--- src/rtl/keypad_pkg.sv ---
// rtl/keypad_pkg.sv - shared keypad constants and priority encoder helper
package keypad_pkg;

  localparam int NUM_KEYS = 10;
  localparam int BCD_W    = 4;

  // Highest set bit wins, so key 9 has top priority.
  function automatic logic [BCD_W-1:0] highest_key(input logic [NUM_KEYS-1:0] keys);
    logic [BCD_W-1:0] idx;
    idx = '0;
    for (int i = 0; i < NUM_KEYS; i++) begin
      if (keys[i]) idx = BCD_W'(i);
    end
    return idx;
  endfunction

endpackage

--- src/rtl/clk_div_1hz.sv ---
// rtl/clk_div_1hz.sv - divides clk down to a 50% duty 1 Hz square wave
module clk_div_1hz #(
  parameter int CLK_HZ = 50
) (
  input  logic clk,
  input  logic rst,
  output logic pgt_1Hz
);

  localparam int HALF = CLK_HZ / 2;
  localparam int CW   = (HALF > 1) ? $clog2(HALF) : 1;
  localparam logic [CW-1:0] TERM = CW'(HALF - 1);

  logic [CW-1:0] count;

  always_ff @(posedge clk or posedge rst) begin
    if (rst) begin
      count   <= '0;
      pgt_1Hz <= 1'b0;
    end else if (count == TERM) begin
      count   <= '0;
      pgt_1Hz <= ~pgt_1Hz;
    end else begin
      count <= count + 1'b1;
    end
  end

endmodule

--- src/rtl/keypad_encoder.sv ---
// rtl/keypad_encoder.sv - keypad to BCD encoder with load strobe; KEY_DEBOUNCE_EN adds debounce
module keypad_encoder
  import keypad_pkg::*;
#(
  parameter int CLK_HZ          = 50,
  parameter int DEBOUNCE_CYCLES = 3
) (
  input  logic                clk,
  input  logic                rst,
  input  logic [NUM_KEYS-1:0] keypad,
  input  logic                enablen,
  output logic [BCD_W-1:0]    D,
  output logic                loadn,
  output logic                pgt_1Hz
);

  if (DEBOUNCE_CYCLES < 1 || CLK_HZ < 2 || (CLK_HZ % 2) != 0) begin : g_bad_params
    $error("keypad_encoder: DEBOUNCE_CYCLES must be >= 1 and CLK_HZ even and >= 2");
  end

  logic [NUM_KEYS-1:0] sync1;
  logic [NUM_KEYS-1:0] sync2;
  logic                armed;
  logic [BCD_W-1:0]    code;
  logic                stable;
  logic                accept;

  assign code = highest_key(sync2);

`ifdef KEY_DEBOUNCE_EN
  localparam int DBW = $clog2(DEBOUNCE_CYCLES + 1);

  logic [NUM_KEYS-1:0] sync_prev;
  logic [DBW-1:0]      db_count;
  logic [DBW-1:0]      db_next;

  // db_next counts consecutive edges, including this one, with the same nonzero sync2.
  always_comb begin
    db_next = '0;
    if (sync2 != '0) begin
      if (sync2 != sync_prev)                         db_next = DBW'(1);
      else if (db_count != DBW'(DEBOUNCE_CYCLES))     db_next = db_count + 1'b1;
      else                                            db_next = db_count;
    end
  end

  assign stable = (db_next == DBW'(DEBOUNCE_CYCLES));

  always_ff @(posedge clk or posedge rst) begin
    if (rst) begin
      sync_prev <= '0;
      db_count  <= '0;
    end else begin
      sync_prev <= sync2;
      db_count  <= db_next;
    end
  end
`else
  assign stable = 1'b1;
`endif

  assign accept = (sync2 != '0) && armed && !enablen && stable;

  // A key seen while disabled disarms too, so it must be released before it can count.
  always_ff @(posedge clk or posedge rst) begin
    if (rst) begin
      sync1 <= '0;
      sync2 <= '0;
      armed <= 1'b1;
      D     <= '0;
      loadn <= 1'b1;
    end else begin
      sync1 <= keypad;
      sync2 <= sync1;
      loadn <= ~accept;
      if (accept) D <= code;
      if (sync2 == '0)             armed <= 1'b1;
      else if (accept || enablen)  armed <= 1'b0;
    end
  end

  clk_div_1hz #(
    .CLK_HZ(CLK_HZ)
  ) u_div (
    .clk    (clk),
    .rst    (rst),
    .pgt_1Hz(pgt_1Hz)
  );

endmodule

--- config.mk ---
export PLATFORM = ihp-sg13g2
export DESIGN_NAME = keypad_encoder
export DESIGN_NICKNAME = d
export VERILOG_FILES = /design/src/rtl/keypad_pkg.sv /design/src/rtl/clk_div_1hz.sv /design/src/rtl/keypad_encoder.sv
export SDC_FILE = /design/constraint.sdc
export NUM_CORES = 1
export LEC_CHECK = 0
export BUFFER_PORTS_ARGS = -buffer_cell sg13g2_buf_4
export CORE_UTILIZATION = 35
export CTS_CLUSTER_DIAMETER = 50
export DETAILED_ROUTE_END_ITERATION = 10
export GPL_ROUTABILITY_DRIVEN = 0
export PLACE_DENSITY = 0.58
export SYNTH_ARGS = -nofsm -noshare
export SYNTH_HDL_FRONTEND = slang
export SYNTH_SLANG_ARGS = --single-unit
--- constraint.sdc ---
create_clock -name clk -period 0.9 [get_ports clk]
set_input_delay 0.18 -clock clk [delete_from_list [all_inputs] [get_ports clk]]
set_output_delay 0.18 -clock clk [all_outputs]
set_load 0.01 [all_outputs]
# Word-level counts from Yosys, hierarchy flattened
# Cells that the tools add are included.
# totals
output_inout_bits	6
input_bits	13
ff_bits	32
wordCells	30
# classes
bitwise	2
eq_ne	1
n_mux	12
reduce_logical	7
n_addsub	1
# ops
op	n
4-bit 2-to-1 mux	8
10-bit zero test	1
10-bit nonzero test	1
5-bit by 1-bit adder with 5-bit output (second input constant)	1
5-bit equality test (second input constant)	1
5-bit 2-to-1 mux	1
1-bit 2-to-1 mux	3
1-bit logical AND	2
1-bit inverter	2
2-bit nonzero test	1
1-bit zero test	1
1-bit logical OR	1

# Longest topological paths before layout
# Gate-level depths: netlist (run 1).
# logic_depth
word_depth	9
mapped_depth	4
ltp_nobuf	4

# Hierarchy
# A second synthesis (run 1) with hierarchy kept.
# hier_totals
hier_cells	80
hier_area_um2	2023.1
# modules_own_cells
mod	area_per_inst_um2	cells_each	seq_area_each_um2	instances
keypad_encoder	1522.3	53	1273.7	1
clk_div_1hz	500.8	27	293.9	1

# Least setup slack after synthesis (run 1)
# No wires, ideal clock.
# synth_timing
kind	register to register
start	register sync2[4]
end	register D[0]
period_less_slack_ns	0.798
required_time_ns	0.778
stages_incl_launch_ff	5
n_path_buf	0
path_slack_ns	0.102
arrival_ns	0.676
setup_time_ns	0.122
path_cell_list	dfrbpq_1 > nor4_2 > nand3_1 > nand2_2 > mux2_1
# synth_between
elab_chain_len	6
word_cells_on_any_way	9
cone_classes	6 x mux; 3 x reduce/logical
# synth_lines
item	line	rtl
from (decl)	keypad_encoder.sv:22	logic [NUM_KEYS-1:0] sync2;
from (signal assigned)	keypad_encoder.sv:74	sync2 <= sync1;
4-bit 2-to-1 mux (6 in series)	keypad_pkg.sv:12	if (keys[i]) idx = BCD_W'(i);
to (signal assigned)	keypad_encoder.sv:76	if (accept) D <= code;
to (decl)	keypad_encoder.sv:12	output logic [BCD_W-1:0] D,
# Several ways; a longest one is shown, not always the timed one.
# A chain may end at the register's enable or synchronous reset.

# Worst setup path in the final report (run 1)
# layout_timing
start	register sync2[6]
end	register D[1]
# layout_between
elab_chain_len	4
word_cells_on_any_way	7
cone_classes	4 x mux; 3 x reduce/logical
# layout_lines
item	line
4-bit 2-to-1 mux (4 in series)	keypad_pkg.sv:12
# Several ways; a longest one is shown, not always the timed one.

==> summary.txt, run 1 <==
Final net count = 128
Clock skew after layout = 0.00289 ns
Final Hold Vio Count = 0
Clk pin slew, worst setup/hold paths = 0.04 ns
Clk Latency, worst-skew pair = 0.21 ns
Critical Path End Type = flip-flop
Via Count = 614
Fin crit period = 0.840 ns
Highest metal used = Metal4
ANT cells = 0
Flops & latches, synth = 32
Final period util = 93.3%
Rel. slew slack = 91.9%
H-tree depth = 3
Starting Density = 37.4%
Total Wirelength = 2420 um
Share of cells above drive strength 1 = 31.0%
DRC Markers = 0
Gate count of the mapped netlist = 77
Fin. max-slew vios = 0
Share of the synthesized area in the top cell type = 77.4%
CP max stage cell = dfrbpq_2
RSZ-0062 raised after global routing = false
Maximum vdd drop = 4.79 mV
Drt wl/cell = 21.4 um
Area contributors post-synth = dfrbpq_1 77%, nor2_1 2.9%, mux2_1 2.7%
Worst hold slack = 0.0540 ns
DR pass1 iterations = 3
Post-synth design cell area = 2030 um2
Metal4 routed WL = 2 um
Reg2reg path depth = 4
Non-Filler Instances = 113
Final antenna-violating net count = 0
Area delta synth->final = 23.0%
Cell Area, Placed = 2330 um2
Vias per cell = 5.43
Tapcell count = 0
Placed insts = 100
Clock buffer depth = 2
Leak pwr = 196 nW
WS Path Type = flip-flop to flip-flop
Type of the tightest min-delay check = input port to flip-flop
Synth Area per Inst = 26.3 um2
Setup_tns = 0 ns
Worst stage delay on the critical path = 0.19 ns
CP Launch Type = flip-flop
Core ar. = 5410 um2
Post-synth top area cell = dfrbpq_1
WP data arrival = 0.93 ns
Hold path cells = 1
Num CTS Buffers = 9
Critical Path RT = 0.99 ns
DIE WIDTH = 111 um
Cell area power density = 1070 nW/um2
Full die area = 12300 um2
Initial antenna violation count = 0
Setup-failing EPs final = 0
Cell area after layout = 2490 um2
Overall Global Routing Usage = 3.21%
Sinks on Clock Net = 32
Max-fanout violation count = 0
Standard-cell rows = 19
Critical path, cell by cell = nor4_2, nand3_1, nand2_2, mux2_1
Fillers = 321
CP max FO = 5
Most common cell in the netlist = dfrbpq_1
Grt total ovfl = 0
Post-synthesis sequential area ratio = 77.4%
CTS tree = built
Fmax = 1190 MHz
Largest net degree at the start of global routing = 9
Synth Flop Type = dfrbpq_1
Most instantiated cells after synthesis = 32 x dfrbpq_1, 8 x nor2_1, 5 x a21oi_1, 5 x inv_1
Initial drt markers = 54
First-pass GRT wire length = 3970 um
I/O pins = 19
YS warnings = 1
Synth unique cells = 18
DRT Metal2 WL = 1340 um
Slew @ Worst Pin = 0.204 ns
PortBufs = 18
CTS Root Cell = buf_4
Max-Cap Viols = 0
Die Ht = 111 um
Syn_nets = 90
Metal3 WL = 1080 um
Vias in the first global route = 654
Status = complete, no violations
==> routing by layer <==
layer | global-route usage [%] | vias to the layer above
Metal1 | - | 362
Metal2 | 7.93 | 250
Metal3 | 5.26 | 2
Metal4 | 0 | 0
Metal5 | 0 | -
==> worst paths after layout <==
| kind | endpoint | startpoint | slack [ns] |
|---|---|---|---|
| max | D[1]$_DFFE_PP0P_ | sync2[6]$_DFF_PP0_ | 0.06 |
| min | sync1[2]$_DFF_PP0_ | keypad[2] | 0.05 |
| min reg2reg | sync2[2]$_DFF_PP0_ | sync1[2]$_DFF_PP0_ | 0.19 |
| max reg2reg | D[1]$_DFFE_PP0P_ | sync2[6]$_DFF_PP0_ | 0.06 |
| max in group asynchronous | sync2[4]$_DFF_PP0_ | rst | 0.39 |
| min in group asynchronous | sync1[2]$_DFF_PP0_ | rst | 0.23 |
==> power by group <==
part,internal (mW),switching (mW),total [mW]
Combinational,0.0488,0.0339,0.0827
Sequential,1.93,0.0159,1.94
Clock,0.364,0.287,0.651
Total,2.34,0.336,2.68
==> state kept, by name (all words and copies together), names as in the netlist <==
name,cells
sync2,10
loadn,1
D,4
u_div.count,5
sync1,10
u_div.pgt_1Hz,1
armed,1
==> logic make-up after synthesis <==
logic type / share of synthesized area [%]
DFF: 77.4
and+or+nand+nor: 11.5
AOI/OAI and AO/OA: 4.92
xor gates and xnor gates: 2.15
buffers and inverters: 1.34
muxes: 2.69
==> cell usage in the layout, fill, tap and decap left out, types with 2 or more instances in the layout <==
cell      Yosys  routed
nor4_2        2       2
dfrbpq_1     32      29
a21oi_1       5       5
buf_4         0      27
xor2_1        3       3
buf_1         0       8
inv_1         5       4
mux2_1        3       3
nor4_1        2       2
dfrbpq_2      0       3
o21ai_1       3       3
nand3_1       2       2
nand2_1       3       3
nor3_1        2       2
or2_1         2       2
nor2_1        8       8
==> worst max-delay path, delay by kind of cell (launching register included) <==
| kind | cells | cell delay [ns] |
|---|---|---|
| and+or+nand+nor | 3 | 0.37 |
| muxes | 1 | 0.16 |
| DFF | 1 | 0.19 |
==> cell type report <==
type	count	area, um2	share of cell area [%]
flip-flops and latches	32	1570	63.1
multi-input cells	40	432	17.3
repair buffers	27	328	13.2
clock buffers	9	131	5.24
inverters	5	29.0	1.16
==> stage by stage <==
step | utilization (%) | worst slack [ns] | total power, mW
after floorplan | - | 0.102 | 1.98
after global placement | 43.0 | 0.0702 | 2.04
after detailed placement | 43.0 | 0.0338 | 2.04
after CTS | 45.4 | 0.0289 | 2.70
after global routing | 46.1 | 0.000538 | 2.78
final | 46.1 | 0.0602 | 2.68
==> repair_timing <==
action | in CTS | in global routing
resized for setup | 0 | 3
endpoints found under the hold margin | 0 | 0
setup endpoints to repair | 0 | 4
hold buffers | 0 | 0
setup buffers | 0 | 4
Note: power is estimated with default switching activity, not from simulation.
==> run 2: changes to the inputs <==
--- a/config.mk
+++ b/config.mk
@@ -10,6 +10,7 @@
 export CTS_CLUSTER_DIAMETER = 50
 export DETAILED_ROUTE_END_ITERATION = 10
 export GPL_ROUTABILITY_DRIVEN = 0
+export GPL_TIMING_DRIVEN = 0
 export PLACE_DENSITY = 0.58
 export SYNTH_ARGS = -nofsm -noshare
 export SYNTH_HDL_FRONTEND = slang
==> run 2 against run 1 <==
Effect of this change:
- die area unchanged
- critical endpoint is now D[0]$_DFFE_PP0P_
- first-iteration DRC count is 54% lower
- clock-buffer cell count did not move
- cell area up 1.1%
- critical path type unchanged
- hold slack improved by 0.0011 ns
- worst setup slack worse by 0.036 ns
- sequential share of layout area decreased by 0.68 points
- largest cell class unchanged
- register-to-register slack got worse by 0.04 ns
- largest power group unchanged
- core utilization grew 0.50 points
- sequential power hardly changed
- highest routed layer unchanged
- combinational power up 2.9%
- wire length is 10% higher
==> summary.txt, run 2 (synthesis results as in run 1) <==
Status = complete, no violations
Final core utilization = 46.6%
Share of cells above drive strength 1 = 29.1%
Final net count = 132
Initial drt markers = 25
ANT cells = 0
Max-fanout violation count = 0
CP max FO = 5
DIE WIDTH = 111 um
Fillers = 310
RSZ-0062 raised after global routing = true
Critical Path End Type = flip-flop
Via Count = 662
Drt wl/cell = 22.9 um
Flop pwr share = 72.0%
Worst stage delay on the critical path = 0.20 ns
Final period util = 97.3%
PortBufs = 18
Area delta synth->final = 24.4%
Full die area = 12300 um2
CP Launch Type = flip-flop
DRC Markers = 0
Tapcell count = 0
Final Hold Vio Count = 0
H-tree depth = 3
Metal3 WL = 1200 um
Fmax = 1140 MHz
Design Power = 2.70 mW
Setup-failing EPs final = 0
Multi-input logic area = 432 um2
Register area = 1570 um2
First-pass GRT wire length = 4310 um
Most frequent cells in the layout = 29 x dfrbpq_1, 27 x buf_4, 13 x buf_1
Clock buffer depth = 2
WP data arrival = 0.98 ns
# hold bufs at CTS = 0
Clock skew after layout = 0.00526 ns
I/O pins = 19
Grt total ovfl = 0
Final antenna-violating net count = 0
CP max stage cell = dfrbpq_2
DRT Metal2 WL = 1440 um
Leak pwr = 198 nW
Net Sw Power = 0.358 mW
Total Wirelength = 2670 um
Fin crit period = 0.876 ns
Cell area power density = 1070 nW/um2
Initial antenna violation count = 0
Slew @ Worst Pin = 0.221 ns
Fin. max-slew vios = 0
Rel. slew slack = 91.2%
Die Ht = 111 um
DR pass1 iterations = 3
Vias in the first global route = 720
Logic gate share of total power = 3.2%
Critical path, cell by cell = nor4_2, nand3_1, nand2_2, mux2_1
Maximum vdd drop = 4.17 mV
Overall Global Routing Usage = 3.47%
Starting Density = 37.4%
Clock power share = 24.9%
Cell area after layout = 2520 um2
Clk pin slew, worst setup/hold paths = 0.04 ns
Type of the tightest min-delay check = input port to flip-flop
WS Path Type = flip-flop to flip-flop
Standard-cell rows = 19
Sw Share = 13.3%
Most common cell after layout, fill and taps aside = dfrbpq_1
Core ar. = 5410 um2
Internal = 2.34 mW
Num CTS Buffers = 9
HPWL after DPL = 1930 um
CTS Root Cell = buf_4
Sinks on Clock Net = 32
Clk Latency, worst-skew pair = 0.21 ns
Regs by FF count = sync1: 10 flops, sync2: 10 flops, u_div.count: 5 flops
Vias per cell = 5.66
CTS tree = built
Critical Path RT = 1.00 ns
Cell Area, Placed = 2330 um2
Metal4 routed WL = 33 um
Largest net degree at the start of global routing = 9
Max-Cap Viols = 0
run 2: cell types whose count changed in the layout (fill, tap and decap cells not counted):
cell	delta
buf_2	-1
buf_1	+5
run 2: final cells by class:
type	count	area share (%)
Multi-Input combinational cell	40	17.1
Timing Repair Buffer	31	14.1
Clock buffer	9	5.18
Sequential cell	32	62.4
Inverter	5	1.15
run 2: worst max-delay path, delay by kind of cell, from the launching register on:
kind / cells / cell delay, ns
mux: 1 / 0.17
flops: 1 / 0.20
simple gates: 3 / 0.40
run 2: layer usage:
metal	global-route usage [%]	share of wire [%]	up-vias
Metal1	-	-	370
Metal2	8.63	54	286
Metal3	5.61	45	6
Metal4	0	1.2	0
Metal5	0	0	-
run 2: timing repair:
item	4_1_cts	5_1_grt
pin swaps	2	2
resized for setup	0	3
setup buffers	4	3
setup endpoints to repair	3	3
run 2: path summary, 6_finish.rpt:
path                               startpoint                 end  slack, ns  cells past startpoint
max in group asynchronous                 rst  sync1[9]$_DFF_PP0_       0.16                      5
max                        sync2[7]$_DFF_PP0_    D[0]$_DFFE_PP0P_       0.02                      4
max reg2reg                sync2[7]$_DFF_PP0_    D[0]$_DFFE_PP0P_       0.02                      4
min reg2reg                sync1[9]$_DFF_PP0_  sync2[9]$_DFF_PP0_       0.19                      0
min in group asynchronous                 rst  sync2[8]$_DFF_PP0_       0.33                      3
min                                 keypad[7]  sync1[7]$_DFF_PP0_       0.06                      1
run 2: per-stage QoR:
step           cells  setup slack [ns]  hold slack, ns  TNS [ns]
2_1_floorplan     77             0.102           0.184         0
3_3_place_gp      95            0.0200           0.185         0
3_5_place_dp     101           -0.0892           0.186     -1.39
4_1_cts          114            0.0126          0.0456         0
5_1_grt          117           -0.0118          0.0257   -0.0247
6_report         117            0.0245          0.0551         0
run 2: power by group through the flow:
stage	registers [mW]	logic (mW)	clock network [mW]
floorplan	1.96	0.0288	0
global placement	1.96	0.0774	0
detailed placement	1.96	0.0846	0
CTS	1.94	0.0852	0.706
global route	1.95	0.0938	0.773
finish	1.94	0.0851	0.672
==> run 3: changes to the inputs <==
--- a/config.mk
+++ b/config.mk
@@ -14,4 +14,5 @@
 export PLACE_DENSITY = 0.58
 export SYNTH_ARGS = -nofsm -noshare
 export SYNTH_HDL_FRONTEND = slang
+export SYNTH_HIERARCHICAL = 1
 export SYNTH_SLANG_ARGS = --single-unit
==> run 3 against run 2 <==
Effect of this change:
- fmax decreased by 1.4%
- critical path depth unchanged
- area after synthesis decreased by 0.18%
- combinational power decreased by 5.5%
- wire length decreased by 8.0%
- sequential share of layout area increased by 0.87 points
- highest routed layer unchanged
- global-route usage decreased by 0.23 points
- clock power decreased by 3%
- clock-buffer cell count unchanged
- largest power group unchanged
- via count decreased by 4.7%
- total power decreased by 0.99%
- critical endpoint is now D[2]$_DFFE_PP0P_
- critical path type unchanged
==> summary.txt, run 3 <==
Synth unique cells = 20
Drt wl/cell = 21.4 um
Num CTS Buffers = 9
Share of cells above drive strength 1 = 33.9%
Critical Path RT = 1.00 ns
Hold path cells = 1
Most instantiated cells after synthesis = 32 x dfrbpq_1, 10 x inv_1, 7 x nor2_1
Clk pin slew, worst setup/hold paths = 0.04 ns
Final antenna-violating net count = 0
Overall Global Routing Usage = 3.24%
I/O pins = 19
Syn_nets = 93
Regs by FF count = sync1: 10 flops, sync2: 10 flops, u_div/count: 5 flops
RR Endpoint = D[2]$_DFFE_PP0P_
DRT Metal2 WL = 1470 um
Sinks on Clock Net = 32
Type of the tightest min-delay check = input port to flip-flop
Clk Latency, worst-skew pair = 0.21 ns
Final Hold Vio Count = 0
HP Start = keypad[1]
Setup-failing EPs final = 0
Via Count = 631
Share of the synthesized area in the top cell type = 77.5%
Rel. slew slack = 91.5%
Initial antenna violation count = 0
Grt total ovfl = 0
HPWL after DPL = 1810 um
Most frequent cells in the layout = 29 x dfrbpq_1, 27 x buf_4, 10 x inv_1
Placed insts = 102
RSZ-0062 raised after global routing = true
Starting Density = 37.4%
Reg2reg path depth = 4
Vias in the first global route = 673
Reg2Reg Launch Point = sync2[5]$_DFF_PP0_
Vias per cell = 5.49
YS warnings = 4
Metal4 routed WL = 21 um
Status = complete, no violations
Fmax = 1130 MHz
Post-synthesis sequential area ratio = 77.5%
H-tree depth = 3
Full die area = 12300 um2
DR pass1 iterations = 4
Fin crit period = 0.888 ns
Hold worst-path end = sync1[1]$_DFF_PP0_
Standard-cell rows = 19
CP max FO = 7
Final net count = 130
Gate count of the mapped netlist = 80
Slew @ Worst Pin = 0.214 ns
Critical Path End Type = flip-flop
Cell area after layout = 2490 um2
DIE WIDTH = 111 um
R2r setup slk = 0.01 ns
# hold bufs at CTS = 0
Max-fanout violation count = 0
Clock buffer depth = 2
CTS Root Cell = buf_4
Most common cell after layout, fill and taps aside = dfrbpq_1
Post-synth design cell area = 2020 um2
Die Ht = 111 um
WS Path Type = flip-flop to flip-flop
Total Wirelength = 2460 um
PortBufs = 18
First-pass GRT wire length = 4060 um
WP data arrival = 0.98 ns
Cell area power density = 1080 nW/um2
Final core utilization = 45.9%
Core ar. = 5410 um2
Metal3 WL = 968 um
Largest net degree at the start of global routing = 9
Synth Area per Inst = 25.3 um2
CP Launch Type = flip-flop
Final period util = 98.6%
Area delta synth->final = 22.9%
Tapcell count = 0
Leak pwr = 198 nW
Fin. max-slew vios = 0
Most common cell in the netlist = dfrbpq_1
Maximum vdd drop = 6.97 mV
Clock skew after layout = 0.00233 ns
Max-Cap Viols = 0
CTS tree = built
Synth Flop Type = dfrbpq_1
Initial drt markers = 19
Cell Area, Placed = 2310 um2
Area contributors post-synth = dfrbpq_1 77%, inv_1 2.7%, o21ai_1 2.7%
DRC Markers = 0
Non-Filler Instances = 115
Post-synth top area cell = dfrbpq_1
Flops & latches, synth = 32
ANT cells = 0
## run 3: area by class of cell
type | count | area (um2)
clock buffer | 9 | 131
fill | 315 | 2930
inverter | 10 | 54.4
multi-input combinational | 38 | 405
sequential | 32 | 1570
timing repair buffer | 26 | 323
## run 3: routing by layer
layer   share of wire (%)  vias to the layer above  global-route usage [%]
Metal5                  0                        -                       0
Metal2                 60                      258                    8.67
Metal4               0.85                        0                       0
Metal3                 39                        6                    4.79
Metal1                  -                      367                       -
## run 3: logic make-up after synthesis
kind of cell | Yosys count | share of synthesized area [%]
xor gates and xnor gates | 3 | 2.15
AOI/OAI and AO/OA | 12 | 6.10
buffers and inverters | 10 | 2.69
and+or+nand+nor | 22 | 10.6
muxes | 1 | 0.987
DFF | 32 | 77.5
## run 3: how the worst max path moves through the flow
stage / end / cells after the start / start / slack (ns)
after floorplan: D[2]$_DFFE_PP0P_ / 4 / sync2[6]$_DFF_PP0_ / 0.02
after global placement: loadn$_DFF_PP1_ / 2 / rst / -0.12
after detailed placement: sync1[4]$_DFF_PP0_ / 5 / rst / -0.20
after CTS: D[2]$_DFFE_PP0P_ / 4 / sync2[4]$_DFF_PP0_ / 0.0007
after global routing: D[2]$_DFFE_PP0P_ / 4 / sync2[5]$_DFF_PP0_ / -0.09
final: D[2]$_DFFE_PP0P_ / 4 / sync2[5]$_DFF_PP0_ / 0.01
## run 3: repair_timing
item,CTS,global route
setup endpoints to repair,2,13
pin swaps,2,0
gates resized for setup,2,4
setup buffers,4,0
## run 3: critical path, stage by stage, from the launching register on
cell	delay, ns
dfrbpq_2	0.19
nor4_2	0.15
nand4_1	0.15
nand2_2	0.10
mux2_2	0.19
## run 3: where the power goes
part / switching [mW] / internal (mW)
logic: 0.0342 / 0.0461
registers: 0.0139 / 1.93
clock network: 0.288 / 0.364
## run 3: per-stage QoR
stage | setup WS [ns] | setup TNS (ns) | total power, mW | hold slack, ns
final | 0.0122 | 0 | 2.67 | 0.0545
after global routing | -0.0908 | -0.287 | 2.76 | 0.0319
after CTS | 0.000729 | 0 | 2.70 | 0.0473
after detailed placement | -0.199 | -1.64 | 2.03 | 0.184
after global placement | -0.119 | -3.09 | 2.03 | 0.185
after floorplan | 0.0181 | 0 | 1.98 | 0.184
